==> config.mk <==
export PLATFORM = ihp-sg13g2
export DESIGN_NAME = cpu64_l2_probe_sched
export DESIGN_NICKNAME = d
export VERILOG_FILES = /design/src/rtl/cpu64_l2_probe_sched.sv
export SDC_FILE = /design/constraint.sdc
export NUM_CORES = 1
export LEC_CHECK = 0
export ABC_AREA = 1
export BUFFER_PORTS_ARGS = -buffer_cell sg13g2_buf_2
export CORE_MARGIN = 22
export CORE_UTILIZATION = 30
export DETAILED_ROUTE_END_ITERATION = 6
export GPL_ROUTABILITY_DRIVEN = 0
export GPL_TIMING_DRIVEN = 0
export HOLD_SLACK_MARGIN = 0.1
export REMOVE_ABC_BUFFERS = 1
export SYNTH_ARGS = -nofsm -noshare
export SYNTH_HDL_FRONTEND = slang
export SYNTH_SLANG_ARGS = --single-unit
==> constraint.sdc <==
create_clock -name clk_i -period 1.3 [get_ports clk_i]
set_input_delay 0.195 -clock clk_i [delete_from_list [all_inputs] [get_ports clk_i]]
set_output_delay 0.195 -clock clk_i [all_outputs]
set_load 0.03 [all_outputs]
==> src/rtl/cpu64_l2_probe_sched.sv <==
`default_nettype none
// ============================================================================
// Module   : cpu64_l2_probe_sched
// Brief    : L2 probe-round scheduler. Issues TileLink B-channel Probe
//            messages to a masked set of L1 clients (lowest index first),
//            collects ProbeAck/ProbeAckData responses, flags dirty data and
//            spurious acks, and pulses done when every client has answered.
// Revision : 1.0 - initial release
// ============================================================================
module cpu64_l2_probe_sched #(
  parameter int CORES  = 4,
  parameter int ADDR_W = 64
) (
  input  logic                     clk_i,
  input  logic                     rst_ni,
  // Probe-round request
  input  logic                     start_i,
  input  logic [CORES-1:0]         start_mask_i,
  input  logic [ADDR_W-1:0]        start_addr_i,
  input  logic [1:0]               start_param_i,
  output logic                     start_ready_o,
  // B channel
  output logic                     b_valid_o,
  input  logic                     b_ready_i,
  output logic [2:0]               b_opcode_o,
  output logic [1:0]               b_param_o,
  output logic [ADDR_W-1:0]        b_address_o,
  output logic [$clog2(CORES)-1:0] b_dest_o,
  // Acks already accepted on the C channel
  input  logic                     ack_valid_i,
  input  logic [$clog2(CORES)-1:0] ack_id_i,
  input  logic                     ack_data_i,
  // Status
  output logic                     busy_o,
  output logic [CORES-1:0]         pending_o,
  output logic                     done_o,
  output logic                     dirty_o,
  output logic                     err_o
);

  localparam int       DEST_W    = $clog2(CORES);
  localparam logic [2:0] OPC_PROBE = 3'd6;

  typedef enum logic [1:0] {
    S_IDLE = 2'd0,
    S_SEND = 2'd1,
    S_WAIT = 2'd2,
    S_DONE = 2'd3
  } state_t;

  state_t              state_q, state_d;
  logic [CORES-1:0]    to_send_q, to_send_d;
  logic [CORES-1:0]    pending_q, pending_d;
  logic [ADDR_W-1:0]   addr_q, addr_d;
  logic [1:0]          param_q, param_d;
  logic                dirty_q, dirty_d;

  logic [DEST_W-1:0]   dest;
  logic                accept;
  logic                b_hs;
  logic                ack_ok;
  logic [CORES-1:0]    sent_oh;
  logic [CORES-1:0]    ack_oh;

  // Lowest-index outstanding probe target; only changes on a handshake, so
  // it is stable while the B beat is stalled.
  always_comb begin
    dest = '0;
    for (int i = CORES - 1; i >= 0; i--) begin
      if (to_send_q[i]) dest = DEST_W'(i);
    end
  end

  // Handshake and ack qualification; an ack for a core whose probe has not
  // yet left (including one leaving this very cycle) counts as spurious.
  always_comb begin
    accept  = start_i && (state_q == S_IDLE);
    b_hs    = (state_q == S_SEND) && b_ready_i;
    ack_ok  = ack_valid_i && pending_q[ack_id_i] && !to_send_q[ack_id_i] &&
              ((state_q == S_SEND) || (state_q == S_WAIT));
    sent_oh = '0;
    sent_oh[dest] = b_hs;
    ack_oh  = '0;
    ack_oh[ack_id_i] = ack_ok;
  end

  // Next-state and datapath update for the probe round.
  always_comb begin
    state_d   = state_q;
    to_send_d = to_send_q;
    pending_d = pending_q;
    addr_d    = addr_q;
    param_d   = param_q;
    dirty_d   = dirty_q;

    if (ack_ok && ack_data_i) dirty_d = 1'b1;

    unique case (state_q)
      S_IDLE: begin
        if (accept) begin
          addr_d    = start_addr_i;
          param_d   = start_param_i;
          to_send_d = start_mask_i;
          pending_d = start_mask_i;
          dirty_d   = 1'b0;
          state_d   = (start_mask_i == '0) ? S_DONE : S_SEND;
        end
      end
      S_SEND: begin
        to_send_d = to_send_q & ~sent_oh;
        pending_d = pending_q & ~ack_oh;
        if (to_send_d == '0) begin
          state_d = (pending_d == '0) ? S_DONE : S_WAIT;
        end
      end
      S_WAIT: begin
        pending_d = pending_q & ~ack_oh;
        if (pending_d == '0) state_d = S_DONE;
      end
      S_DONE: begin
        state_d = S_IDLE;
      end
      default: state_d = S_IDLE;
    endcase
  end

  // State and round-context registers; reset aborts any round in flight.
  always_ff @(posedge clk_i or negedge rst_ni) begin
    if (!rst_ni) begin
      state_q   <= S_IDLE;
      to_send_q <= '0;
      pending_q <= '0;
      addr_q    <= '0;
      param_q   <= '0;
      dirty_q   <= 1'b0;
    end else begin
      state_q   <= state_d;
      to_send_q <= to_send_d;
      pending_q <= pending_d;
      addr_q    <= addr_d;
      param_q   <= param_d;
      dirty_q   <= dirty_d;
    end
  end

  assign start_ready_o = (state_q == S_IDLE);
  assign b_valid_o     = (state_q == S_SEND);
  assign b_opcode_o    = OPC_PROBE;
  assign b_param_o     = param_q;
  assign b_address_o   = addr_q;
  assign b_dest_o      = dest;
  assign busy_o        = (state_q != S_IDLE);
  assign pending_o     = pending_q;
  assign done_o        = (state_q == S_DONE);
  assign dirty_o       = dirty_q;
  assign err_o         = ack_valid_i && !ack_ok;

endmodule
`default_nettype wire

==> results of run 1 <==
## cell families after synthesis
| group | count (synthesis) | share of synthesized area (%) |
|---|---|---|
| DFF | 77 | 62.81 |
| muxes | 66 | 19.94 |
| and+or+nand+nor | 60 | 8.429 |
| buffers and inverters | 30 | 4.320 |
| AOI/OAI and AO/OA | 26 | 4.257 |
| other | 2 | 0.2417 |
## repair_timing
action | CTS | global route
resized for setup | 14 | 3
pin swaps | 3 | 1
endpoints found under the hold margin | 67 | 0
setup buffers | 2 | 2
hold buffers | 67 | 0
setup endpoints to repair | 53 | 9
## synth_stat cells, drive strengths merged
master / count
o21ai: 9
and3: 1
nor3: 2
and2: 1
tiehi: 1
a21o: 3
mux2: 66
inv: 20
tielo: 1
nand3b: 1
nand3: 12
dfrbpq: 77
a21oi: 9
a22oi: 5
nor2: 11
nand2: 30
nor2b: 2
buf: 10
## layer usage
metal	GRT usage (%)	wire length (um)	vias to the layer above
Metal1	-	-	1467
Metal2	16.25	8819	1288
Metal3	9.305	6635	33
Metal4	0	193	0
Metal5	0	0	-
## cell type report
type                    instances  share of cell area (%)
inverters                      20                   1.332
clock buffers                  17                   7.971
flip-flops and latches         77                   40.15
multi-input cells             152                   20.96
repair buffers                248                   29.18
clock inverters                 3                  0.1737
tie cells                       3                  0.2316
## stage by stage
stage | area, um^2 | hold slack, ns | power, uW
final | 9400 | 0.1457 | 12020
after CTS | 9364 | 0.1341 | 12080
after floorplan | 5879 | 0.2920 | 7802
after detailed placement | 7444 | 0.2746 | 9220
after global routing | 9400 | 0.1268 | 12570
after global placement | 7285 | 0.2723 | 9260
## placed cells by master (no fill, tap or decap)
master,synthesis,layout
nor2_1,7,7
buf_4,1,4
dfrbpq_1,77,76
buf_16,0,16
o21ai_1,9,9
a21oi_1,9,9
inv_1,15,18
buf_8,3,2
buf_2,3,160
nor2b_1,2,2
nand2_2,4,5
inv_2,3,3
dlygate4sd3_1,0,67
nor3_2,0,1
nand3_1,12,12
dfrbpq_2,0,1
nor3_1,2,1
tielo,1,1
a21o_1,3,3
and3_1,1,1
tiehi,1,2
mux2_1,66,66
nand3b_1,1,1
inv_4,2,2
buf_1,3,16
nand2_1,26,25
and2_1,1,1
a22oi_1,5,5
nor2_2,4,4
## state kept, by name (all words and copies together), names as in the netlist
signal       cells
pending_o        4
state_q          2
b_address_o     64
b_param_o        2
dirty_o          1
to_send_q        4
## how the worst max path moves through the flow
| stage | end | startpoint | slack (ns) |
|---|---|---|---|
| 4_1_cts | b_address_o[57]$_DFFE_PN0P_ | state_q[0]$_DFFE_PN0P_ | 0.05 |
| 3_5_place_dp | b_address_o[57]$_DFFE_PN0P_ | state_q[0]$_DFFE_PN0P_ | -0.47 |
| 5_1_grt | err_o | state_q[1]$_DFFE_PN0P_ | 0.007 |
| 2_1_floorplan | b_address_o[0]$_DFFE_PN0P_ | state_q[0]$_DFFE_PN0P_ | -0.67 |
| 3_3_place_gp | b_address_o[18]$_DFFE_PN0P_ | state_q[0]$_DFFE_PN0P_ | -1.07 |
| 6_report | err_o | state_q[1]$_DFFE_PN0P_ | 0.07 |
## power breakdown
group / switching (uW) / total [uW] / internal [uW]
clock: 775 / 2620 / 1850
combinational: 2300 / 4080 / 1780
sequential: 460 / 5320 / 4860
total: 3530 / 12000 / 8480
## worst max-delay path, stage by stage, from the launching register on
cell and delay (ns):
dfrbpq_1 0.21, inv_4 0.04, nand2_2 0.05, nand2_2 0.07
nor2_2 0.07, and3_1 0.14, nor2b_1 0.04, buf_2 0.11
==> qor.txt, run 1 <==
R2R cell count - 7
Vias in the first global route - 3021
TritonCTS Buffers - 17
Peak ir drop on the vdd network - 8916 uV
P_leak - 0.7361 uW
Reg-to-reg startpoint - state_q[1]$_DFFE_PN0P_
NumNets Final - 597
Top cell type by total area after synthesis - dfrbpq_1
Yosys synthesis warning count - 1
Fillcell total - 1113
FP Rows - 37
Die area - 34410 um^2
Placement Setup Slack - -0.4739 ns
Hold endpoint - to_send_q[3]$_DFFE_PN0P_
Pwr/cell area - 1278 nW/um^2
DRT iter0 DRCs - 98
Final Critical Period - 1.225 ns
Library cells used by synthesis - 25
R2R Setup Slk - 0.13 ns
Die H - 185.5 um
Clock Path Buffers - 2
Tapcells - 0
Vias post-DR - 2788
Largest net degree at the start of global routing - 17
Diode count - 0
R2R Path End - b_address_o[61]$_DFFE_PN0P_
# setup viols final - 0
Setup crit end kind - output port
Initial core utilization - 30.43%
FMAX - 816.2 MHz
Slew Limit Fails - 0
Share of the synthesized area in the top cell type - 62.81%
Main area contributors after synthesis - dfrbpq_1, mux2_1, nand2_1
Least-Margin Pin Slew - 0.2497 ns
Violated checks - max-fanout violations
Hold Path Depth - 3
CTS tree - built
Max-cap violation count - 0
CP Launch Type - flop
Vias/cell - 5.362
Final Cycle Share - 94.25%
Antenna viol nets, final - 0
First-pass GRT wire length - 22820 um
Area grow syn2layout - 56.53%
Multi-input logic area - 1970 um^2
Layout Skew - 0.002918 ns
IO Port Bufs - 155
Pins over their fanout limit - 1
Worst EP arrival - 1.03 ns
Final Core Density - 47.63%
Max-slew headroom - 90.04%
Flops & latches, synth - 77
Seq/Total Area, Yosys - 62.81%
Initial antenna violation count - 0
I/O pin cnt - 159
Placed cells - 429
Largest fanout on the critical path - 3
H-tree lvl count - 4
Global route overflow - 0
Min-delay src - start_mask_i[3]
DR WL/cell - 30.09 um
Die width - 185.5 um
Cell count after synthesis - 261
Post-DP HPWL - 11700 um
Final wirelength - 15650 um
First-pass DRT Iterations - 4
RSZ-0062 raised after global routing - no
Core ar. - 19740 um^2
Final worst slack - 0.07480 ns
Gr usage total - 6.184%
Fraction of layout cells with a size suffix above 1 - 38.08%
Fin. Hold Viols - 0
Register area - 3774 um^2
CTS sink count - 77
Drc violations - 0
Run status - finished with violations
Mapped cell area - 6006 um^2
Setup CP Type - flop to output port
Synth Area per Inst - 23.01 um^2
Setup TNS - 0 ns
CP Data Required Time - 1.11 ns
Class of the worst hold path - primary input to flop
Root Buffer Master - buf_8
Clk Latency, worst-skew pair - 0.29 ns
Non-Filler Instances - 520
Clock Pin Slew Worst Setup and Hold Paths - 0.03 ns
(Power assumes the default switching activity.)
==> run 2, diff against run 1 <==
--- a/config.mk
+++ b/config.mk
@@ -5,7 +5,7 @@
 export SDC_FILE = /design/constraint.sdc
 export NUM_CORES = 1
 export LEC_CHECK = 0
-export ABC_AREA = 1
+export ABC_AREA = 0
 export BUFFER_PORTS_ARGS = -buffer_cell sg13g2_buf_2
 export CORE_MARGIN = 22
 export CORE_UTILIZATION = 30
==> run 2 against run 1 <==
Against the previous run: the run still ends with max-fanout violations unresolved; clock-buffer cell count unchanged; sequential cell count is the same; die area fell by 0.81%; critical path type is now flop to flop; largest cell class unchanged.
==> qor.txt, run 2 <==
Die H - 184.7 um (was 185.5 um)
Simple-gate share of the synthesized area - 6.321% (was 8.429%)
Violated checks - max-fanout violations (unchanged)
Delay-heaviest family, CP - buffers and inverters (was simple AND/OR/NAND/NOR gates)
Commonest non-fill, non-tap cell in the layout - buf_2 (unchanged)
Fillcell total - 1072 (was 1113)
Final Core Density - 48.23% (was 47.63%)
Synth cell count leaders - dfrbpq_1, mux2_1, o21ai_1, a22oi_1, inv_1 (was dfrbpq_1, mux2_1, nand2_1, inv_1, nand3_1)
IO Port Bufs - 155 (unchanged)
GR Layer Usage Metal2 - 16.09% (was 16.25%)
Class of the worst hold path - primary input to flop (unchanged)
Fin. Hold Viols - 0 (unchanged)
Max-slew headroom - 90.26% (was 90.04%)
Final Cycle Share - 94.88% (was 94.25%)
Fraction of layout cells with a size suffix above 1 - 38.75% (was 38.08%)
RSZ-0062 raised after global routing - yes (was no)
CTS tree - built (unchanged)
Most frequent cells in the layout - buf_2, dfrbpq_1, mux2_1 (was buf_2, dfrbpq_1, dlygate4sd3_1)
Top cell by count, worst path - buf_8 (was nand2_2)
Largest family of logic cells by synthesized area - multiplexers (unchanged)
CP Data Required Time - 1.47 ns (was 1.11 ns)
# setup viols final - 0 (unchanged)
Largest net degree at the start of global routing - 17 (unchanged)
Setup CP Type - flop to flop (was flop to output port)
I/O pin cnt - 159 (unchanged)
Max FFs per register - 64 (unchanged)
CP Launch Type - flop (unchanged)
Final Critical Period - 1.233 ns (was 1.225 ns)
Layout Skew - 0.004576 ns (was 0.002918 ns)
H-tree lvl count - 4 (unchanged)
Main area contributors after synthesis - dfrbpq_1, mux2_1, a22oi_1 (was dfrbpq_1, mux2_1, nand2_1)
Largest fanout on the critical path - 8 (was 3)
FP Rows - 37 (unchanged)
Die area - 34130 um^2 (was 34410 um^2)
Worst EP arrival - 1.40 ns (was 1.03 ns)
Flops & latches, synth - 77 (unchanged)
First-pass DRT Iterations - 4 (unchanged)
Setup TNS - 0 ns (unchanged)
Metal3 Use GR - 9.872% (was 9.305%)
Vias post-DR - 2835 (was 2788)
DRT iter0 DRCs - 117 (was 98)
Yosys synthesis warning count - 1 (unchanged)
Root Buffer Master - buf_8 (unchanged)
Initial core utilization - 30.21% (was 30.43%)
CP cell instances - buf_8, nor2_2, inv_4, nor2_2, buf_8, buf_4, buf_4, buf_8, mux2_1 (was inv_4, nand2_2, nand2_2, nor2_2, and3_1, nor2b_1, buf_2)
NumNets Final - 588 (was 597)
Run status - finished with violations (unchanged)
Vias in the first global route - 3108 (was 3021)
Post-synthesis mux area share - 20.15% (was 19.94%)
Peak ir drop on the vdd network - 13360 uV (was 8916 uV)
Gr usage total - 6.309% (was 6.184%)
Cell count after synthesis - 249 (was 261)
Tot Pwr - 12200 uW (was 12020 uW)
P_leak - 0.7358 uW (was 0.7361 uW)
Synth Area per Inst - 23.86 um^2 (was 23.01 um^2)
Diode count - 0 (unchanged)
TritonCTS Buffers - 17 (unchanged)
Seq/Total Area, Yosys - 63.49% (was 62.81%)
GRT Max-Usage Layer - Metal2 (unchanged)
Pins over their fanout limit - 1 (unchanged)
Drc violations - 0 (unchanged)
Clk Latency, worst-skew pair - 0.29 ns (about the same)
Library cells used by synthesis - 23 (was 25)
Area grow syn2layout - 59.66% (was 56.53%)
Tapcells - 0 (unchanged)
Vias/cell - 5.548 (was 5.362)
Least-Margin Pin Slew - 0.2443 ns (was 0.2497 ns)
FMAX - 810.7 MHz (was 816.2 MHz)
Post-DP HPWL - 11960 um (was 11700 um)
CTS sink count - 77 (unchanged)
Clock Path Buffers - 2 (unchanged)
Share of the synthesized area in the top cell type - 63.49% (was 62.81%)
Clock Pin Slew Worst Setup and Hold Paths - 0.03 ns (about the same)
CP peak stage delay - 0.19 ns (was 0.21 ns)
Metal4 Use GR - 0% (unchanged)
Initial antenna violation count - 0 (unchanged)
Setup crit end kind - flop (was output port)
Antenna viol nets, final - 0 (unchanged)
Global route overflow - 0 (unchanged)
Top cell type by total area after synthesis - dfrbpq_1 (unchanged)
Pwr/cell area - 1286 nW/um^2 (was 1278 nW/um^2)
Prevailing post-synth register cell - dfrbpq_1 (unchanged)
Die width - 184.7 um (was 185.5 um)
Most common cell in the synthesized netlist - dfrbpq_1 (unchanged)
First-pass GRT wire length - 23570 um (was 22820 um)
CP max-delay cell - dfrbpq_2 (was dfrbpq_1)
Max-cap violation count - 0 (unchanged)
Xor-xnor portion of the synthesized cell area - 0.2443% (was 0%)
Final wirelength - 16380 um (was 15650 um)
Slew Limit Fails - 0 (unchanged)
DR WL/cell - 32.06 um (was 30.09 um)
Core ar. - 19670 um^2 (was 19740 um^2)
Compound-Gate Fraction of Synth Area - 5.917% (was 4.257%)
Mapped cell area - 5942 um^2 (was 6006 um^2)
CP bufs+invs - 6 (was 2)
-- run 2: worst paths after layout --
path	startpoint	endpoint	slack, ns	cells past startpoint
worst min register to register	dirty_o$_DFF_PN0_	dirty_o$_DFF_PN0_	0.29	2
worst max register to register	state_q[1]$_DFFE_PN0P_	b_address_o[34]$_DFFE_PN0P_	0.07	9
worst max-delay path	state_q[1]$_DFFE_PN0P_	b_address_o[34]$_DFFE_PN0P_	0.07	9
max in group asynchronous	rst_ni	b_address_o[36]$_DFFE_PN0P_	0.27	5
worst min-delay path	start_addr_i[51]	b_address_o[51]$_DFFE_PN0P_	0.11	2
min in group asynchronous	rst_ni	b_address_o[62]$_DFFE_PN0P_	0.41	3
-- run 2: worst register-to-register path, stage delays in order, from the launching register on --
cell and delay [ns]:
dfrbpq_2 0.19, buf_8 0.08, nor2_2 0.09, inv_4 0.06, nor2_2 0.12, buf_8 0.11, buf_4 0.10, buf_4 0.11
buf_8 0.09, mux2_1 0.16
-- run 2: kinds of logic (layout without fill, tap and decap cells) --
kind of cell | after synthesis | count (layout)
DFF | 77 | 77
muxes | 66 | 66
and+or+nand+nor | 42 | 42
AOI/OAI and AO/OA | 35 | 35
buffers and inverters | 26 | 287
other | 2 | 3
xor gates and xnor gates | 1 | 1
-- run 2: timing repair --
| action | in CTS | in global routing |
|---|---|---|
| endpoints found under the hold margin | 61 | 4 |
| setup buffers | 1 | 5 |
| setup endpoints to repair | 66 | 39 |
| gates resized for setup | 32 | 15 |
| hold buffers | 61 | 4 |
| pin swaps | 1 | 3 |
-- run 2: final cells by class --
| class | count | area, um^2 | area share (%) |
|---|---|---|---|
| Sequential cell | 77 | 3783 | 39.87 |
| Clock buffer | 17 | 749.3 | 7.898 |
| Tie cell | 3 | 21.77 | 0.2295 |
| Clock inverter | 3 | 16.33 | 0.1721 |
| Timing Repair Buffer | 256 | 2890 | 30.46 |
| Inverter | 11 | 65.32 | 0.6885 |
| Multi-Input combinational cell | 144 | 1961 | 20.67 |
-- run 2: power by group --
group / switching (uW) / total (uW) / internal (uW)
logic: 2310 / 4250 / 1940
registers: 452 / 5310 / 4850
clock network: 802 / 2650 / 1840
-- run 2: per-stage QoR --
| step | cell area [um^2] | setup WS [ns] | hold WS [ns] | std cells |
|---|---|---|---|---|
| finish | 9488 | 0.06652 | 0.1053 | 511 |
| global placement | 7200 | -2.727 | 0.2879 | 390 |
| global route | 9488 | -0.01367 | 0.1012 | 511 |
| floorplan | 5793 | -2.204 | 0.2920 | 235 |
| detailed placement | 7425 | -0.5681 | 0.2875 | 421 |
| CTS | 9306 | 0.0006329 | 0.1006 | 502 |
-- run 2: metal layers --
layer | up-vias | wire (um)
Metal1 | 1460 | -
Metal2 | 1334 | 8835
Metal3 | 41 | 7203
Metal4 | 0 | 342
Metal5 | - | 0
==> run 3, diff against run 2 <==
==> constraint.sdc (replaced) <==
create_clock -name clk_i -period 1.18 [get_ports clk_i]
set_input_delay 0.177 -clock clk_i [delete_from_list [all_inputs] [get_ports clk_i]]
set_output_delay 0.177 -clock clk_i [all_outputs]
set_load 0.03 [all_outputs]
==> run 3 against run 2 <==
Against the previous run: the run ends with max-fanout violations, negative setup slack unresolved; worst setup slack worse by 0.088 ns; non-clock buffer count rose by 26; combinational power grew 16%; hold slack better by 0.0078 ns; sequential share of layout area is 1.1 points lower; register-to-register slack worse by 0.08 ns; routed wire length is 2.7% higher; die area unchanged; clock skew rose by 0.0011 ns; total power grew 12%; cell count is 5.1% higher; largest cell class unchanged.
==> qor.txt, run 3 (synthesis results as in run 2) <==
FMAX - 832.2 MHz
Hold Path Depth - 3 (was 2)
I/O pin cnt - 159 (unchanged)
Core ar. - 19670 um^2 (unchanged)
Global route overflow - 0 (unchanged)
FP Rows - 37 (unchanged)
Final worst slack - -0.02158 ns (was 0.06652 ns)
Class of the worst hold path - primary input to flop (unchanged)
Min-delay src - start_mask_i[2] (was start_addr_i[51])
Setup crit end kind - output port (was flop)
Vias in the first global route - 3203 (was 3108)
Sw Ratio - 29.37% (was 29.21%)
Pwr/cell area - 1405 nW/um^2 (was 1286 nW/um^2)
Tapcells - 0 (unchanged)
# setup viols final - 3 (was 0)
Clk Latency, worst-skew pair - 0.29 ns (about the same)
NumNets Final - 614 (was 588)
Largest fanout on the critical path - 5 (was 8)
CP Data Required Time - 1.00 ns (was 1.47 ns)
NetSw - 4022 uW (was 3565 uW)
IO Port Bufs - 155 (unchanged)
Least-Margin Pin Slew - 0.2689 ns (was 0.2443 ns)
Internal Pwr Total - 9674 uW (was 8638 uW)
Setup CP Type - flop to output port (was flop to flop)
Metal3 wire length - 7258 um (was 7203 um)
Violated checks - max-fanout violations, negative setup slack (was max-fanout violations)
Final wirelength - 16820 um (was 16380 um)
Final Cycle Share - 101.8%
Peak ir drop on the vdd network - 17640 uV (was 13360 uV)
Final Critical Period - 1.202 ns
Commonest non-fill, non-tap cell in the layout - buf_2 (unchanged)
Combinational share of power - 36.0% (was 34.8%)
P_leak - 0.7237 uW (was 0.7358 uW)
Die H - 184.7 um (unchanged)
Die width - 184.7 um (unchanged)
Clock Path Buffers - 2 (unchanged)
Max-cap violation count - 0 (unchanged)
First-pass DRT Iterations - 4 (unchanged)
Vias/cell - 5.477 (was 5.548)
Wire length on Metal2 - 9273 um (was 8835 um)
First-pass GRT wire length - 24170 um (was 23570 um)
Metal3 Use GR - 9.934% (was 9.872%)
Reg-to-reg startpoint - state_q[0]$_DFFE_PN0P_ (was state_q[1]$_DFFE_PN0P_)
GR Layer Usage Metal2 - 16.85% (was 16.09%)
Die area - 34130 um^2 (unchanged)
Run status - finished with violations (unchanged)
Initial core utilization - 30.21% (unchanged)
H-tree lvl count - 4 (unchanged)
Layout Skew - 0.005631 ns (was 0.004576 ns)
Hold endpoint - pending_o[2]$_DFFE_PN0P_ (was b_address_o[51]$_DFFE_PN0P_)
Drc violations - 0 (unchanged)
Slew Limit Fails - 0 (unchanged)
Metal4 Use GR - 0% (unchanged)
Max-slew headroom - 89.28% (was 90.26%)
Max FFs per register - 64 (unchanged)
Hold Slack - 0.1131 ns (was 0.1053 ns)
Clock Pin Slew Worst Setup and Hold Paths - 0.03 ns (about the same)
Area grow syn2layout - 64.09% (was 59.66%)
Setup TNS - -0.05133 ns (was 0 ns)
Placement Setup Slack - -0.6881 ns (was -0.5681 ns)
RSZ-0062 raised after global routing - yes (unchanged)
Worst EP arrival - 1.02 ns (was 1.40 ns)
GRT Max-Usage Layer - Metal2 (unchanged)
Register share of total power - 42.6% (was 43.5%)
Root Buffer Master - buf_8 (unchanged)
Clock network fraction of total power - 21.4% (was 21.7%)
Antenna viol nets, final - 0 (unchanged)
R2R Path End - state_q[0]$_DFFE_PN0P_ (was b_address_o[34]$_DFFE_PN0P_)
Vias post-DR - 2941 (was 2835)
R2R Setup Slk - -0.01 ns (was 0.07 ns)
Most frequent cells in the layout - buf_2, dfrbpq_1, dlygate4sd3_1 (was buf_2, dfrbpq_1, mux2_1)
Pins over their fanout limit - 1 (unchanged)
DRT iter0 DRCs - 138 (was 117)
Routed Metal4 length - 270 um (was 342 um)
CTS sink count - 77 (unchanged)
Largest net degree at the start of global routing - 17 (unchanged)
DR WL/cell - 31.33 um (was 32.06 um)
Gr usage total - 6.492% (was 6.309%)
CTS tree - built (unchanged)
Fin. Hold Viols - 0 (unchanged)
TritonCTS Buffers - 17 (unchanged)
R2R cell count - 7 (was 9)
CP Launch Type - flop (unchanged)
Initial antenna violation count - 0 (unchanged)
Diode count - 0 (unchanged)
Post-DP HPWL - 11960 um (unchanged)
Fraction of layout cells with a size suffix above 1 - 37.62% (was 38.75%)
-- run 3: cell types whose count changed in the layout (fill, tap and decap cells not counted) --
cell	delta
nand2_2	+1
buf_1	+21
nand2_1	-1
dlygate4sd3_1	+2
buf_8	+4
buf_2	+1
buf_4	-2
-- run 3: area by class of cell --
cell class / instances / area [um^2]
Clock buffer: 17 / 749.3
Clock inverter: 3 / 16.33
Sequential cell: 77 / 3783
Fill cell: 1058 / 9919
Inverter: 11 / 65.32
Timing Repair Buffer: 282 / 3150
Multi-Input combinational cell: 144 / 1965
Tie cell: 3 / 21.77
-- run 3: per-stage QoR --
step	utilization [%]	power [uW]	std cells	instance area [um^2]
after CTS	48.94	13640	525	9627
after global placement	36.60	10140	390	7200
after floorplan	-	8724	235	5793
after detailed placement	37.75	10160	421	7425
final	49.57	13700	537	9751
after global routing	49.57	14270	537	9751
-- run 3: timing repair --
action                                  CTS  global route
endpoints found under the setup margin   73            26
hold buffers                             67             0
resized for setup                        50             9
hold endpoints to repair                 67             0
setup buffers                            18            14
pin swaps                                 7             7
-- run 3: worst max path at each step --
| stage | from | to | slack, ns |
|---|---|---|---|
| global route | to_send_q[0]$_DFFE_PN0P_ | err_o | -0.09 |
| floorplan | state_q[0]$_DFFE_PN0P_ | b_address_o[0]$_DFFE_PN0P_ | -2.32 |
| global placement | state_q[0]$_DFFE_PN0P_ | b_address_o[7]$_DFFE_PN0P_ | -2.85 |
| detailed placement | state_q[1]$_DFFE_PN0P_ | b_address_o[34]$_DFFE_PN0P_ | -0.69 |
| CTS | state_q[1]$_DFFE_PN0P_ | err_o | -0.04 |
| finish | state_q[1]$_DFFE_PN0P_ | start_ready_o | -0.02 |
-- run 3: worst max-delay path, cell delays in order, from the launching register on --
cell,delay [ns]
dfrbpq_2,0.20
buf_1,0.08
nor2_2,0.08
buf_1,0.09
buf_1,0.07
buf_1,0.06
buf_2,0.08
buf_8,0.08
-- run 3: power groups by stage --
| stage | logic (uW) | clock network, uW | registers, uW |
|---|---|---|---|
| floorplan | 1820 | 0 | 6910 |
| global placement | 4290 | 0 | 5850 |
| detailed placement | 4340 | 0 | 5810 |
| CTS | 4830 | 2980 | 5830 |
| global route | 5250 | 3090 | 5930 |
| finish | 4940 | 2930 | 5830 |
-- run 3: metal layers --
layer,up-vias,share of wire (%)
Metal5,-,0.12
Metal4,2,1.6
Metal3,46,43
Metal2,1380,55
Metal1,1513,-
